===== config.mk =====
export PLATFORM = asap7
export DESIGN_NAME = uart_rx
export DESIGN_NICKNAME = d
export VERILOG_FILES = /design/src/rtl/uart_pkg.sv /design/src/rtl/uart_sync.sv /design/src/rtl/uart_rx.sv
export SDC_FILE = /design/constraint.sdc
export NUM_CORES = 1
export LEC_CHECK = 0
export BUFFER_PORTS_ARGS = -buffer_cell BUFx2_ASAP7_75t_R
export CAP_MARGIN = 30
export CORE_UTILIZATION = 30
export CORNER = BC
export DETAILED_ROUTE_END_ITERATION = 16
export PLACE_DENSITY = 0.57
export SYNTH_ARGS = -nofsm -noshare
export SYNTH_HDL_FRONTEND = slang
export SYNTH_SLANG_ARGS = --single-unit

===== constraint.sdc =====
# times in ps, capacitances in fF
create_clock -name clk -period 190 [get_ports clk]
set_input_delay 19 -clock clk [delete_from_list [all_inputs] [get_ports clk]]
set_output_delay 19 -clock clk [all_outputs]
set_load 0.5 [all_outputs]

===== src/rtl/uart_pkg.sv =====
// Shared UART definitions: FSM state encodings and frame constants.
package uart_pkg;

  localparam int unsigned CLKS_PER_BIT_DEF = 16;
  localparam int unsigned DATA_BITS        = 8;
  localparam int unsigned STOP_BITS        = 1;

  // IDLE..STOP match the transmitter's encoding; RECOVER is receive-only.
  typedef enum logic [2:0] {
    IDLE    = 3'd0,
    START   = 3'd1,
    DATA    = 3'd2,
    STOP    = 3'd3,
    RECOVER = 3'd4
  } uart_state_e;

endpackage


===== src/rtl/uart_sync.sv =====
// Two-flop synchroniser for asynchronous single-bit inputs.
module uart_sync #(
  parameter logic RESET_VAL = 1'b1
) (
  input  logic clk,
  input  logic rst_n,
  input  logic d_i,
  output logic q_o
);

  logic meta_q;
  logic sync_q;

  always_ff @(posedge clk or negedge rst_n) begin
    if (!rst_n) begin
      meta_q <= RESET_VAL;
      sync_q <= RESET_VAL;
    end else begin
      meta_q <= d_i;
      sync_q <= meta_q;
    end
  end

  assign q_o = sync_q;

endmodule


===== src/rtl/uart_rx.sv =====
// 8N1 UART receiver: start-bit qualification, mid-bit sampling, stop-bit check.
module uart_rx
  import uart_pkg::*;
#(
  parameter int unsigned CLKS_PER_BIT = CLKS_PER_BIT_DEF
) (
  input  logic       clk,
  input  logic       rst_n,
  input  logic       rx,
  output logic [7:0] data_out,
  output logic       valid,
  output logic       frame_err,
  output logic       busy
);

  localparam int unsigned HALF  = CLKS_PER_BIT / 2;
  localparam int unsigned CNT_W = $clog2(CLKS_PER_BIT);
  localparam int unsigned BIT_W = $clog2(DATA_BITS);

  logic rxs;

  uart_state_e             state_q, state_d;
  logic [CNT_W-1:0]        cnt_q, cnt_d;
  logic [BIT_W-1:0]        bit_q, bit_d;
  logic [DATA_BITS-1:0]    shift_q, shift_d;
  logic [DATA_BITS-1:0]    data_q, data_d;
  logic                    valid_q, valid_d;
  logic                    ferr_q, ferr_d;
  logic                    busy_q;

  logic cnt_half_c;
  logic cnt_last_c;

  uart_sync #(.RESET_VAL(1'b1)) u_sync (
    .clk  (clk),
    .rst_n(rst_n),
    .d_i  (rx),
    .q_o  (rxs)
  );

  assign cnt_half_c = (cnt_q == CNT_W'(HALF - 1));
  assign cnt_last_c = (cnt_q == CNT_W'(CLKS_PER_BIT - 1));

  // Next-state, counter and strobe logic.
  always_comb begin
    state_d = state_q;
    cnt_d   = cnt_q;
    bit_d   = bit_q;
    shift_d = shift_q;
    data_d  = data_q;
    valid_d = 1'b0;
    ferr_d  = 1'b0;

    unique case (state_q)
      IDLE: begin
        if (!rxs) begin
          state_d = START;
          cnt_d   = '0;
        end
      end
      START: begin
        if (cnt_half_c) begin
          cnt_d = '0;
          if (!rxs) begin
            state_d = DATA;
            bit_d   = '0;
          end else begin
            state_d = IDLE;
          end
        end else begin
          cnt_d = cnt_q + CNT_W'(1);
        end
      end
      DATA: begin
        if (cnt_last_c) begin
          shift_d = {rxs, shift_q[DATA_BITS-1:1]};
          cnt_d   = '0;
          bit_d   = bit_q + BIT_W'(1);
          if (bit_q == BIT_W'(DATA_BITS - 1)) begin
            state_d = STOP;
          end
        end else begin
          cnt_d = cnt_q + CNT_W'(1);
        end
      end
      STOP: begin
        if (cnt_last_c) begin
          cnt_d = '0;
          if (rxs) begin
            data_d  = shift_q;
            valid_d = 1'b1;
            state_d = IDLE;
          end else begin
            ferr_d  = 1'b1;
            state_d = RECOVER;
          end
        end else begin
          cnt_d = cnt_q + CNT_W'(1);
        end
      end
      RECOVER: begin
        // A held-low break line must see a high level before re-arming.
        if (rxs) begin
          state_d = IDLE;
        end
      end
      default: begin
        state_d = IDLE;
      end
    endcase
  end

  always_ff @(posedge clk or negedge rst_n) begin
    if (!rst_n) begin
      state_q <= IDLE;
      cnt_q   <= '0;
      bit_q   <= '0;
      shift_q <= '0;
      data_q  <= '0;
      valid_q <= 1'b0;
      ferr_q  <= 1'b0;
      busy_q  <= 1'b0;
    end else begin
      state_q <= state_d;
      cnt_q   <= cnt_d;
      bit_q   <= bit_d;
      shift_q <= shift_d;
      data_q  <= data_d;
      valid_q <= valid_d;
      ferr_q  <= ferr_d;
      busy_q  <= (state_q != IDLE);
    end
  end

  assign data_out  = data_q;
  assign valid     = valid_q;
  assign frame_err = ferr_q;
  assign busy      = busy_q;

endmodule


# Word level (Yosys, flattened, before mapping)
# Index checks and enable logic that the tools add are counted.
# totals
wordCells	59
out_inout_bits	11
regBits	31
in_bits	3
# op_classes
n_reduce_logical	10
n_mux	23
n_eq_ne	14
addsub	2
# op_table
cell	n
$mux W3	10
$pmux W3 S5	1
$mux W4	3
$ne A2 B2 Y1 const B	6
$pmux W4 S3	1
$eq A3 B2 Y1 const B	2
$eq A3 B3 Y1 const B	2
$mux W1	6
$pmux W3 S2	1
$reduce_and A6 Y1	1
$reduce_bool A3 Y1	2
$add A4 B1 Y4 const B	1
$eq A4 B3 Y1 const B	1
$eq A4 B4 Y1 const B	1
$reduce_and A2 Y1	2
$reduce_and A4 Y1	1
$add A3 B1 Y3 const B	1
$eq A3 B1 Y1 const B	1
$logic_not A3 Y1	1
$reduce_and A3 Y1	1
$mux W2	1
$ne A2 B1 Y1 const B	1
$reduce_bool A2 Y1	1
$reduce_or A2 Y1	1

# Logic depth before layout (Yosys ltp)
# Gate-level depths: netlist of run 1.
# logic_depth
word_depth	4
mapped_depth	7
ltp_nobuf	5

# Cells and area by module
# Synthesis of run 1 repeated with hierarchy kept, for this count alone.
# unflattened
hier_cells	154
area_unflattened_um2	22.949
# modules_own_cells
mod	instances	cells_per_inst	area_per_inst_um2
uart_rx	1	149	22.001
uart_sync	1	5	0.948

# Least setup slack after synthesis of run 1
# No wires, ideal clock.
# synth_path
kind	reg-to-reg
start	reg cnt_q[0]
end	reg bit_q[2]
t_required_ps	175.3
slack_ps	-5.8
setup_time_ps	14.7
path_stages_with_launch	7
arrival_ps	181.2
cell_sequence	DFFASRHQNx1 > OR4x1 > OR4x1 > BUFx6f > AND2x4 > OAI21x1 > OA21x2
# synth_between
elab_chain_len	3
word_cells_on_any_way	5
cone_classes	4 x eq/ne; 1 x reduce/logical
# synth_rtl
element	line	rtl
start, declared	uart_rx.sv:23	logic [CNT_W-1:0] cnt_q, cnt_d;
start signal, assigned	uart_rx.sv:125	cnt_q <= cnt_d;
$eq A4 B4 Y1 / $eq A4 B3 Y1 (equally long branches)	uart_rx.sv:42, uart_rx.sv:41	
$ne A2 B2 Y1 (no line)	n/a	
$reduce_and A4 Y1 (no line) *	n/a	
end signal, assigned	uart_rx.sv:126	bit_q <= bit_d;
end, declared	uart_rx.sv:24	logic [BIT_W-1:0] bit_q, bit_d;
# Every way passes the cells marked *; elsewhere a longest branch is shown, timed or not.
# A chain may end at the register's enable or synchronous reset.

# Worst setup path after layout of run 1
# layout_path
start	reg cnt_q[2]
end	reg bit_q[2]
# The elaborated chain is that of the path after synthesis.

==> results.py, run 1 <==
metrics = {
    "yosys": {
        "syn_inst": 145,
        "yosys-top-cells-count": "DFFASRHQNx1 (31), AND2x2 (21), INVx1 (21), AOI21x1 (16), AO21x1 (8)",
        "synth-seq-cells": 31,
        "seq_area_frac_synth_pct": 54.1,
        "yosysTopAreaCell": "DFFASRHQNx1",
        "yosys_warnings": 1,
        "syn_avg_cell_area_sq_um": 0.150,
        "netlist_area_sq_um": 21.7,
        "async_flop_share_pct": 100,
        "synth_cell_types": 25,
        "ys.flop_type": "DFFASRHQNx1",
        "synth.most_common_cell": "DFFASRHQNx1",
        "synthTopCellsByArea": "DFFASRHQNx1 (54%), AOI21x1 (8.6%), AND2x2 (8.5%)",
        "synth_top_cell_area_share_pct": 54.1,
    },
    "power_and_ir_drop": {
        "ir_drop_v": 0.00424,
        "p_per_area_nw_per_um2": 21100,
        "power.leakage_nw": 12.8,
    },
    "setup_path": {
        "criticalPathCategory": "reg -> reg",
        "r2r_slack_ps": 6,
        "required_ps": 214,
        "path_cells": "OR4x1 -> OR4x1 -> AND2x4 -> OAI21x1 -> OA21x2",
        "slowest_delay_ps": 52,
        "r2r-end": "bit_q[2]$_DFFE_PN0P_",
        "arrival_ps": 208,
        "critPathMaxFanout": 5,
        "cp_common_cell": "OR4x1",
        "reg2regPathDepth": 5,
        "cp_slowest_cell": "DFFASRHQNx1",
        "crit_path_start_kind": "register",
        "r2r_start": "cnt_q[2]$_DFFE_PN0P_",
        "end_kind": "register",
    },
    "timing": {
        "max_freq_mhz": 5420,
        "finalCriticalPeriod_ps": 184,
        "skew_ps": 3.05,
        "slew_violations": 0,
        "finalCritPeriodShare_pct": 97.1,
        "worst_slack_ps": 5.60,
        "hold_viol": 0,
        "rsz0062_at_grt": "false",
        "worstMarginPinSlew_ps": 102,
        "setup_viol": 0,
        "relSlewSlack_pct": 68.1,
    },
    "cts": {
        "root_buffer": "BUFx2",
        "htreeDepth": 2,
        "cts_sinks": 31,
        "clk_pin_slew_worst_paths_ps": 23,
        "cts_tree": "done",
        "postCtsSetupRepairBufs": 0,
        "cts_resized": 0,
        "clkLatencyLatePin_ps": 37,
        "clock_path_buffers": 2,
        "numCtsBuffers": 5,
    },
    "floorplan": {
        "die_w_um": 10.5,
        "start_util_pct": 30.6,
        "fp.coreArea_sq_um": 71.0,
        "io_pins": 14,
        "die_h_um": 10.5,
        "num_rows": 31,
        "die_area_sq_um": 110,
    },
    "drt": {
        "drcViolationCount": 0,
        "avgRoutedWirePerCell_um": 1.26,
        "firstDrtPassIters": 2,
        "via_per_inst": 5.30,
        "drt_iter0_drc": 9,
        "ant_nets": 0,
        "wl_um": 332,
        "vias": 1400,
    },
    "finish": {
        "nets": 204,
        "antennaDiodeCount": 0,
        "area_delta_synth_final_pct": 24.9,
        "nFillCells": 387,
        "layout-drive-gt1-share_pct": 32.7,
        "post-route-util_pct": 38.2,
    },
    "grt": {
        "grt_pass1_vias": 1328,
        "grt_pass1_wl_um": 587,
        "grt_use_total_pct": 4.15,
        "grt_overflow": 0,
        "grt_max_degree": 32,
    },
    "outcome": {
        "status": "finished, final reports clean",
    },
    "placement": {
        "hpwl_um": 246,
        "port-buffer-count": 13,
        "place_ws_ps": 11.2,
        "gp_congestion": 0.498,
    },
    "flow_run": {
        "drv_cap": 0,
    },
    "worst_hold_path": {
        "hold_path_class": "in -> async",
    },
}
[critical path, delay by kind of cell, from the launching register on]
family / cells / cell delay [ps]
AO/OA/AOI/OAI: 2 / 25
flip-flops: 1 / 52
AND/OR/NAND/NOR: 3 / 93
[worst max path at each step]
stage	startpoint	end	slack (ps)	depth (start not counted)
global route	cnt_q[2]$_DFFE_PN0P_	bit_q[2]$_DFFE_PN0P_	0.6	5
floorplan	cnt_q[0]$_DFFE_PN0P_	bit_q[2]$_DFFE_PN0P_	-3	6
global placement	cnt_q[2]$_DFFE_PN0P_	shift_q[7]$_DFFE_PN0P_	12	5
finish	cnt_q[2]$_DFFE_PN0P_	bit_q[2]$_DFFE_PN0P_	6	5
CTS	cnt_q[2]$_DFFE_PN0P_	bit_q[2]$_DFFE_PN0P_	5	5
detailed placement	cnt_q[2]$_DFFE_PN0P_	shift_q[7]$_DFFE_PN0P_	11	5
[metrics by stage]
step                area, sq um  setup TNS [ps]  total power, mW  hold WS, ps  std cells
global route               27.1               0            0.592         7.98        264
detailed placement         26.0               0            0.400         20.2        252
floorplan                  23.0           -3.52            0.360        -6.79        175
finish                     27.1               0            0.573         6.65        264
CTS                        27.0               0            0.575        0.624        263
global placement           26.0               0            0.400         20.1        252
[registers in the layout, summed over array words and instances, names as in the netlist]
signal,flops
valid,1
bit_q,3
cnt_q,4
u_sync.meta_q,1
u_sync.q_o,1
frame_err,1
data_out,8
shift_q,8
busy,1
state_q,3
[layout make-up]
cell class / instances / area, sq um / share of cell area, %
Sequential cell: 31 / 11.8 / 43.3
Multi-Input combinational cell: 85 / 8.43 / 31.1
Tie cell: 31 / 1.36 / 5.00
Timing Repair Buffer: 25 / 2.00 / 7.37
Tap cell: 62 / 1.81 / 6.67
Clock buffer: 7 / 0.714 / 2.63
Clock inverter: 1 / 0.0875 / 0.323
Inverter: 22 / 0.977 / 3.60
[kinds of logic (layout without fill, tap and decap cells)]
| group | Yosys count | in the layout | synth area share, % |
|---|---|---|---|
| compound gates | 35 | 35 | 17.5 |
| xor+xnor | 1 | 1 | 0.739 |
| buf+inv | 28 | 55 | 6.85 |
| flops | 31 | 31 | 54.1 |
| other cells | 1 | 31 | 0.201 |
| simple gates | 49 | 49 | 20.6 |
[report_power, final]
| group | total, mW | internal [mW] | switching (mW) |
|---|---|---|---|
| Sequential | 0.207 | 0.185 | 0.0214 |
| Combinational | 0.192 | 0.0935 | 0.0987 |
| Clock | 0.175 | 0.0858 | 0.0888 |
| Total | 0.573 | 0.364 | 0.209 |
[repair_timing]
item                       CTS  global route
hold endpoints to repair    30             1
hold buffers                 3             1
setup endpoints to repair    0             0
[per-layer routing]
layer	vias to the layer above	wire length (um)	global-route usage [%]
M4	11	26	1.87
M5	0	8	1.61
M1	549	-	-
M6	0	0	0
M3	61	161	7.97
M7	-	0	0
M2	779	135	8.95
[cells in the final DEF, fill, tap and decap left out, drive strengths merged]
master,count
BUF,32
AND2,22
OAI22,1
OR5,1
OA211,1
OR3,4
TIEHI,31
OA21,6
AOI21,16
NOR2,4
DFFASRHQN,31
AND4,4
OR2,1
XOR2,1
OR4,2
NAND2,6
AO221,1
AO21,9
OAI21,1
INV,23
AND3,5
(Power assumes the default switching activity.)
==> run 2, diff against run 1 <==
--- a/config.mk
+++ b/config.mk
@@ -10,6 +10,7 @@
 export CORE_UTILIZATION = 30
 export CORNER = BC
 export DETAILED_ROUTE_END_ITERATION = 16
+export GPL_TIMING_DRIVEN = 0
 export PLACE_DENSITY = 0.57
 export SYNTH_ARGS = -nofsm -noshare
 export SYNTH_HDL_FRONTEND = slang
==> run 2 against run 1 <==
Effect of this change:
- sequential share of layout area shrank 0.35 points
- wire length shrank 0.90%
- global-route usage shrank 0.056 points
- fmax shrank 1.7%
- largest cell class unchanged
- sequential power shrank 6%
- design area grew 0.81%
- clock skew grew 0.44 ps
==> results.py, run 2 (synthesized netlist as in run 1, its figures left out) <==
metrics = {
    "cts": {
        "clk_pin_slew_worst_paths_ps": 21,
        "cts_tree": "done",
        "numCtsBuffers": 5,
        "cts_sinks": 31,
        "root_buffer": "BUFx2",
        "clock_path_buffers": 2,
        "clkLatencyLatePin_ps": 37,
        "htreeDepth": 2,
    },
    "power_and_ir_drop": {
        "power_frac_comb_pct": 35.8,
        "power.leakage_nw": 13.1,
        "switchingPower_mw": 0.199,
        "p_per_area_nw_per_um2": 20800,
        "power_mw": 0.568,
        "pwr-share-seq_pct": 34.2,
        "pwr-share-clk_pct": 30.0,
        "swShare_pct": 35.0,
        "p_int_mw": 0.369,
        "ir_drop_v": 0.00424,
    },
    "timing": {
        "hold_viol": 0,
        "slew_violations": 0,
        "relSlewSlack_pct": 68.7,
        "max_freq_mhz": 5330,
        "worst_slack_ps": 2.35,
        "setup_viol": 0,
        "finalCritPeriodShare_pct": 98.8,
        "rsz0062_at_grt": "true",
        "worstMarginPinSlew_ps": 100,
        "setup-tns-final_ps": 0,
        "skew_ps": 3.49,
        "finalCriticalPeriod_ps": 188,
    },
    "drt": {
        "vias": 1381,
        "ant_nets": 0,
        "avgRoutedWirePerCell_um": 1.23,
        "wl_um": 329,
        "firstDrtPassIters": 2,
        "via_per_inst": 5.17,
        "drt_iter0_drc": 27,
        "drcViolationCount": 0,
    },
    "finish": {
        "area_delta_synth_final_pct": 25.9,
        "layout-drive-gt1-share_pct": 34.6,
        "nFillCells": 375,
        "final_cell_mix": "DFFASRHQNx1 (31), TIEHIx1 (31), BUFx2 (27), AND2x2 (21), INVx1 (20)",
        "nets": 207,
        "antennaDiodeCount": 0,
    },
    "setup_path": {
        "crit_path_start_kind": "register",
        "path_cells": "OR4x1 -> OR4x1 -> BUFx6f -> AND2x4 -> OAI21x1 -> OA21x2",
        "cp_common_cell": "OR4x1",
        "cp_slowest_cell": "DFFASRHQNx1",
        "end_kind": "register",
        "arrival_ps": 211,
        "criticalPathCategory": "reg -> reg",
        "required_ps": 213,
        "slowest_delay_ps": 46,
        "critPathMaxFanout": 10,
    },
    "floorplan": {
        "die_area_sq_um": 110,
        "die_h_um": 10.5,
        "fp.coreArea_sq_um": 71.0,
        "num_rows": 31,
        "io_pins": 14,
        "start_util_pct": 30.6,
        "die_w_um": 10.5,
    },
    "outcome": {
        "status": "finished, final reports clean",
    },
    "grt": {
        "grt_pass1_wl_um": 583,
        "grt_pass1_vias": 1291,
        "grt_max_degree": 32,
        "grt_use_total_pct": 4.10,
        "grt_overflow": 0,
    },
    "placement": {
        "place_ws_ps": -12.1,
        "port-buffer-count": 13,
        "hpwl_um": 228,
        "gp_congestion": 0.514,
    },
    "worst_hold_path": {
        "hold_path_class": "in -> async",
    },
    "flow_run": {
        "drv_cap": 0,
    },
}
run 2: cell count changes in the layout (fill, tap and decap cells not counted):
cell	before	now
BUFx3	7	6
BUFx2	22	27
INVx4	1	0
AND3x2	0	1
INVx1	21	20
INVx2	1	2
AND3x1	5	4
run 2: metal layers:
metal  wire length [um]  global-route usage [%]  vias up
M7                    0                       0        -
M6                    0                       0        0
M5                    9                    1.64        0
M4                   23                    1.95       13
M3                  160                    7.55       47
M2                  136                    9.07      766
M1                    -                       -      555
run 2: metrics by stage:
stage	hold slack [ps]	utilization, %	area, sq um	instances
floorplan	-6.79	-	23.0	175
global placement	20.2	36.3	25.8	250
detailed placement	20.2	36.3	25.8	250
CTS	1.10	38.3	27.1	265
global route	8.29	38.5	27.3	267
finish	7.70	38.5	27.3	267
run 2: final timing paths:
path                                         startpoint                 endpoint  slack, ps  cells past startpoint
worst max-delay path               cnt_q[2]$_DFFE_PN0P_     bit_q[2]$_DFFE_PN0P_          2                      6
worst min-delay path                              rst_n  data_out[6]$_DFFE_PN0P_          8                      2
worst max register to register     cnt_q[2]$_DFFE_PN0P_     bit_q[2]$_DFFE_PN0P_          2                      6
worst min register to register  u_sync.meta_q$_DFF_PN1_     u_sync.q_o$_DFF_PN1_         32                      1
max in group asynchronous                         rst_n  u_sync.meta_q$_DFF_PN1_        136                      2
min in group clk                                     rx  u_sync.meta_q$_DFF_PN1_         14                      4
run 2: layout make-up:
type / instances / area [sq um] / share of cell area (%)
Tap cell: 62 / 1.81 / 6.61
Clock buffer: 8 / 0.787 / 2.88
Inverter: 22 / 0.991 / 3.63
Sequential cell: 31 / 11.8 / 43.0
Timing Repair Buffer: 22 / 1.68 / 6.13
Multi-Input combinational cell: 85 / 8.44 / 30.9
Buffer: 6 / 0.525 / 1.92
Tie cell: 31 / 1.36 / 4.96
run 2: critical path, delay by kind of cell, from the launching register on:
kind / cells / cell delay [ps]
flip-flops: 1 / 46
buffers and inverters: 1 / 19
AND/OR/NAND/NOR: 3 / 83
AO/OA/AOI/OAI: 2 / 25
run 2: power by group through the flow:
stage	sequential [mW]	clock (mW)	combinational [mW]
2_1_floorplan	0.208	0	0.152
3_3_place_gp	0.209	0	0.175
3_5_place_dp	0.209	0	0.174
4_1_cts	0.194	0.174	0.203
5_1_grt	0.196	0.182	0.214
6_report	0.194	0.170	0.203
run 2: repair_timing:
item,4_1_cts,5_1_grt
setup endpoints to repair,3,2
pin swaps,1,1
setup buffers,4,1
hold endpoints to repair,23,1
resized for setup,1,2
hold buffers,3,1
==> run 3, diff against run 2 <==
--- a/config.mk
+++ b/config.mk
@@ -5,6 +5,7 @@
 export SDC_FILE = /design/constraint.sdc
 export NUM_CORES = 1
 export LEC_CHECK = 0
+export ABC_AREA = 1
 export BUFFER_PORTS_ARGS = -buffer_cell BUFx2_ASAP7_75t_R
 export CAP_MARGIN = 30
 export CORE_UTILIZATION = 30
==> run 3 against run 2 <==
Effect of this change:
- design area increased by 8.5%
- worst hold slack got worse by 5.6 ps
- utilization about the same
- critical endpoint is now bit_q[0]$_DFFE_PN0P_
- die area increased by 9.1%
- sequential share of layout area decreased by 3.4 points
- largest power group unchanged
- via count increased by 5.4%
- register-to-register slack improved by 3 ps
- fmax increased by 1.6%
- global-route usage decreased by 0.13 points
- area after synthesis increased by 11%
- synthesized cell count increased by 12%
==> results.py, run 3 <==
metrics = {
    "timing": {
        "finalCriticalPeriod_ps": 185,
        "hold_slack_ps": 2.09,
        "setup_viol": 0,
        "max_freq_mhz": 5410,
        "hold_viol": 0,
        "worstMarginPinSlew_ps": 118,
        "relSlewSlack_pct": 63.0,
        "rsz0062_at_grt": "false",
        "finalCritPeriodShare_pct": 97.2,
        "setup-tns-final_ps": 0,
        "skew_ps": 2.87,
        "slew_violations": 0,
    },
    "cts": {
        "htreeDepth": 2,
        "numCtsBuffers": 5,
        "root_buffer": "BUFx2",
        "cts_tree": "done",
        "cts_sinks": 31,
        "clock_path_buffers": 2,
        "clkLatencyLatePin_ps": 37,
        "clk_pin_slew_worst_paths_ps": 22,
    },
    "yosys": {
        "synth.most_common_cell": "DFFASRHQNx1",
        "ys.flop_type": "DFFASRHQNx1",
        "async_flop_share_pct": 100,
        "synth-seq-cells": 31,
        "synth_top_cell_area_share_pct": 48.6,
        "synth_cell_types": 24,
        "yosys_warnings": 1,
        "netlist_area_sq_um": 24.2,
        "yosys-top-cells-count": "DFFASRHQNx1 (31), INVx1 (29), OAI21x1 (19), NAND2x1 (18), OA21x2 (13)",
        "syn_inst": 163,
        "syn_avg_cell_area_sq_um": 0.148,
        "synthTopCellsByArea": "DFFASRHQNx1 (49%), OAI21x1 (9.2%), NAND2x1 (6.5%)",
        "seq_area_frac_synth_pct": 48.6,
        "yosysTopAreaCell": "DFFASRHQNx1",
    },
    "floorplan": {
        "start_util_pct": 31.4,
        "die_w_um": 11.0,
        "die_area_sq_um": 120,
        "num_rows": 32,
        "io_pins": 14,
        "die_h_um": 11.0,
        "fp.coreArea_sq_um": 77.0,
    },
    "power_and_ir_drop": {
        "power_mw": 0.930,
        "power.leakage_nw": 14.5,
        "p_per_area_nw_per_um2": 31400,
        "ir_drop_v": 0.00798,
    },
    "grt": {
        "grt_pass1_vias": 1353,
        "grt_overflow": 0,
        "grt_max_degree": 32,
        "grt_pass1_wl_um": 621,
        "grt_use_total_pct": 3.97,
    },
    "finish": {
        "multi_input_area_sq_um": 10.1,
        "nFillCells": 416,
        "nets": 224,
        "antennaDiodeCount": 0,
        "post-route-util_pct": 38.5,
        "area_delta_synth_final_pct": 22.7,
        "layout-drive-gt1-share_pct": 29.4,
        "layout.cells.non_filler": 285,
        "seq_area_sq_um": 11.8,
        "final_cell_mix": "DFFASRHQNx1 (31), TIEHIx1 (31), INVx1 (29), BUFx2 (23), OAI21x1 (19)",
    },
    "drt": {
        "route.m4.wl_um": 17,
        "top_layer_used": "M5",
        "ant_nets": 0,
        "drcViolationCount": 0,
        "wl_m2_um": 156,
        "vias": 1456,
        "via_per_inst": 5.11,
        "drt_iter0_drc": 27,
        "m3_length_um": 172,
        "wl_um": 353,
        "avgRoutedWirePerCell_um": 1.24,
        "firstDrtPassIters": 2,
    },
    "setup_path": {
        "arrival_ps": 209,
        "critPathMaxFanout": 8,
        "r2r_slack_ps": 5,
        "criticalPathCategory": "reg -> reg",
        "end_kind": "register",
        "required_ps": 215,
        "crit_path_start_kind": "register",
    },
    "flow_run": {
        "drv_cap": 0,
    },
    "placement": {
        "port-buffer-count": 13,
        "dp.cells": 270,
        "gp_congestion": 0.508,
        "hpwl_um": 261,
    },
    "worst_hold_path": {
        "hold_path_class": "in -> async",
    },
    "outcome": {
        "status": "finished, final reports clean",
    },
}
run 3: changes by cell type after synthesis, sizes merged, moves of 9 or more:
cell | before | now
NOR2 | 4 | 14
AOI21 | 16 | 2
AND2 | 22 | 3
INV | 22 | 31
OAI21 | 1 | 19
NAND2 | 6 | 22
run 3: final cells by class:
class / instances / area share (%)
Inverter: 31 / 4.87
Buffer: 6 / 2.41
Multi-Input combinational cell: 93 / 34.0
Clock buffer: 7 / 2.61
Tie cell: 31 / 4.57
Sequential cell: 31 / 39.6
Tap cell: 64 / 6.29
Timing Repair Buffer: 22 / 5.65
run 3: stage by stage:
step	area, sq um	setup slack [ps]
floorplan	25.5	3.64
global placement	28.3	-7.30
detailed placement	28.3	-7.34
CTS	29.6	1.33
global route	29.7	0.716
finish	29.7	5.29
run 3: metal layers:
metal / GRT usage, % / vias to the layer above
M4: 1.59 / 11
M5: 1.20 / 0
M6: 0 / 0
M7: 0 / -
M3: 7.41 / 47
M2: 9.30 / 808
M1: - / 590
run 3: path summary, 6_finish.rpt:
| kind | startpoint | to | depth (start not counted) |
|---|---|---|---|
| worst max-delay path | state_q[2]$_DFFE_PN0P_ | bit_q[0]$_DFFE_PN0P_ | 9 |
| worst max register to register | state_q[2]$_DFFE_PN0P_ | bit_q[0]$_DFFE_PN0P_ | 9 |
| worst min register to register | u_sync.meta_q$_DFF_PN1_ | u_sync.q_o$_DFF_PN1_ | 1 |
| worst min-delay path | rst_n | state_q[1]$_DFFE_PN0P_ | 2 |
| max in group asynchronous | rst_n | u_sync.q_o$_DFF_PN1_ | 2 |
| min in group clk | rx | u_sync.meta_q$_DFF_PN1_ | 4 |
run 3: where the power goes:
part / total [mW] / leakage, nW / switching, mW / internal, mW
registers: 0.277 / 3.23 / 0.0417 / 0.235
clock network: 0.179 / 0.598 / 0.0846 / 0.0944
logic: 0.474 / 10.7 / 0.289 / 0.185
run 3: critical path, stage by stage, from the launching register on:
cell	delay (ps)
DFFASRHQNx1	45
BUFx6f	19
NAND2x2	13
NOR2x2	18
INVx4	9
OA21x2	24
INVx4	8
NAND2x2	14
NOR2x2	11
NOR2x2	8
run 3: logic make-up (layout without fill, tap and decap cells):
logic type / after synthesis / in the layout / synth area share, %
AND/OR/NAND/NOR: 48 / 48 / 21.5
AO/OA/AOI/OAI: 44 / 44 / 19.5
buffers and inverters: 38 / 66 / 9.53
flip-flops: 31 / 31 / 48.6
other: 1 / 31 / 0.181
XOR/XNOR: 1 / 1 / 0.663
run 3: what timing repair did:
| action | 4_1_cts | 5_1_grt |
|---|---|---|
| setup buffers | 3 | 2 |
| resized for setup | 0 | 0 |
| pin swaps | 1 | 3 |
| hold buffers | 3 | 1 |
| hold endpoints to repair | 12 | 1 |
| cloned | 0 | 0 |
| setup endpoints to repair | 1 | 2 |
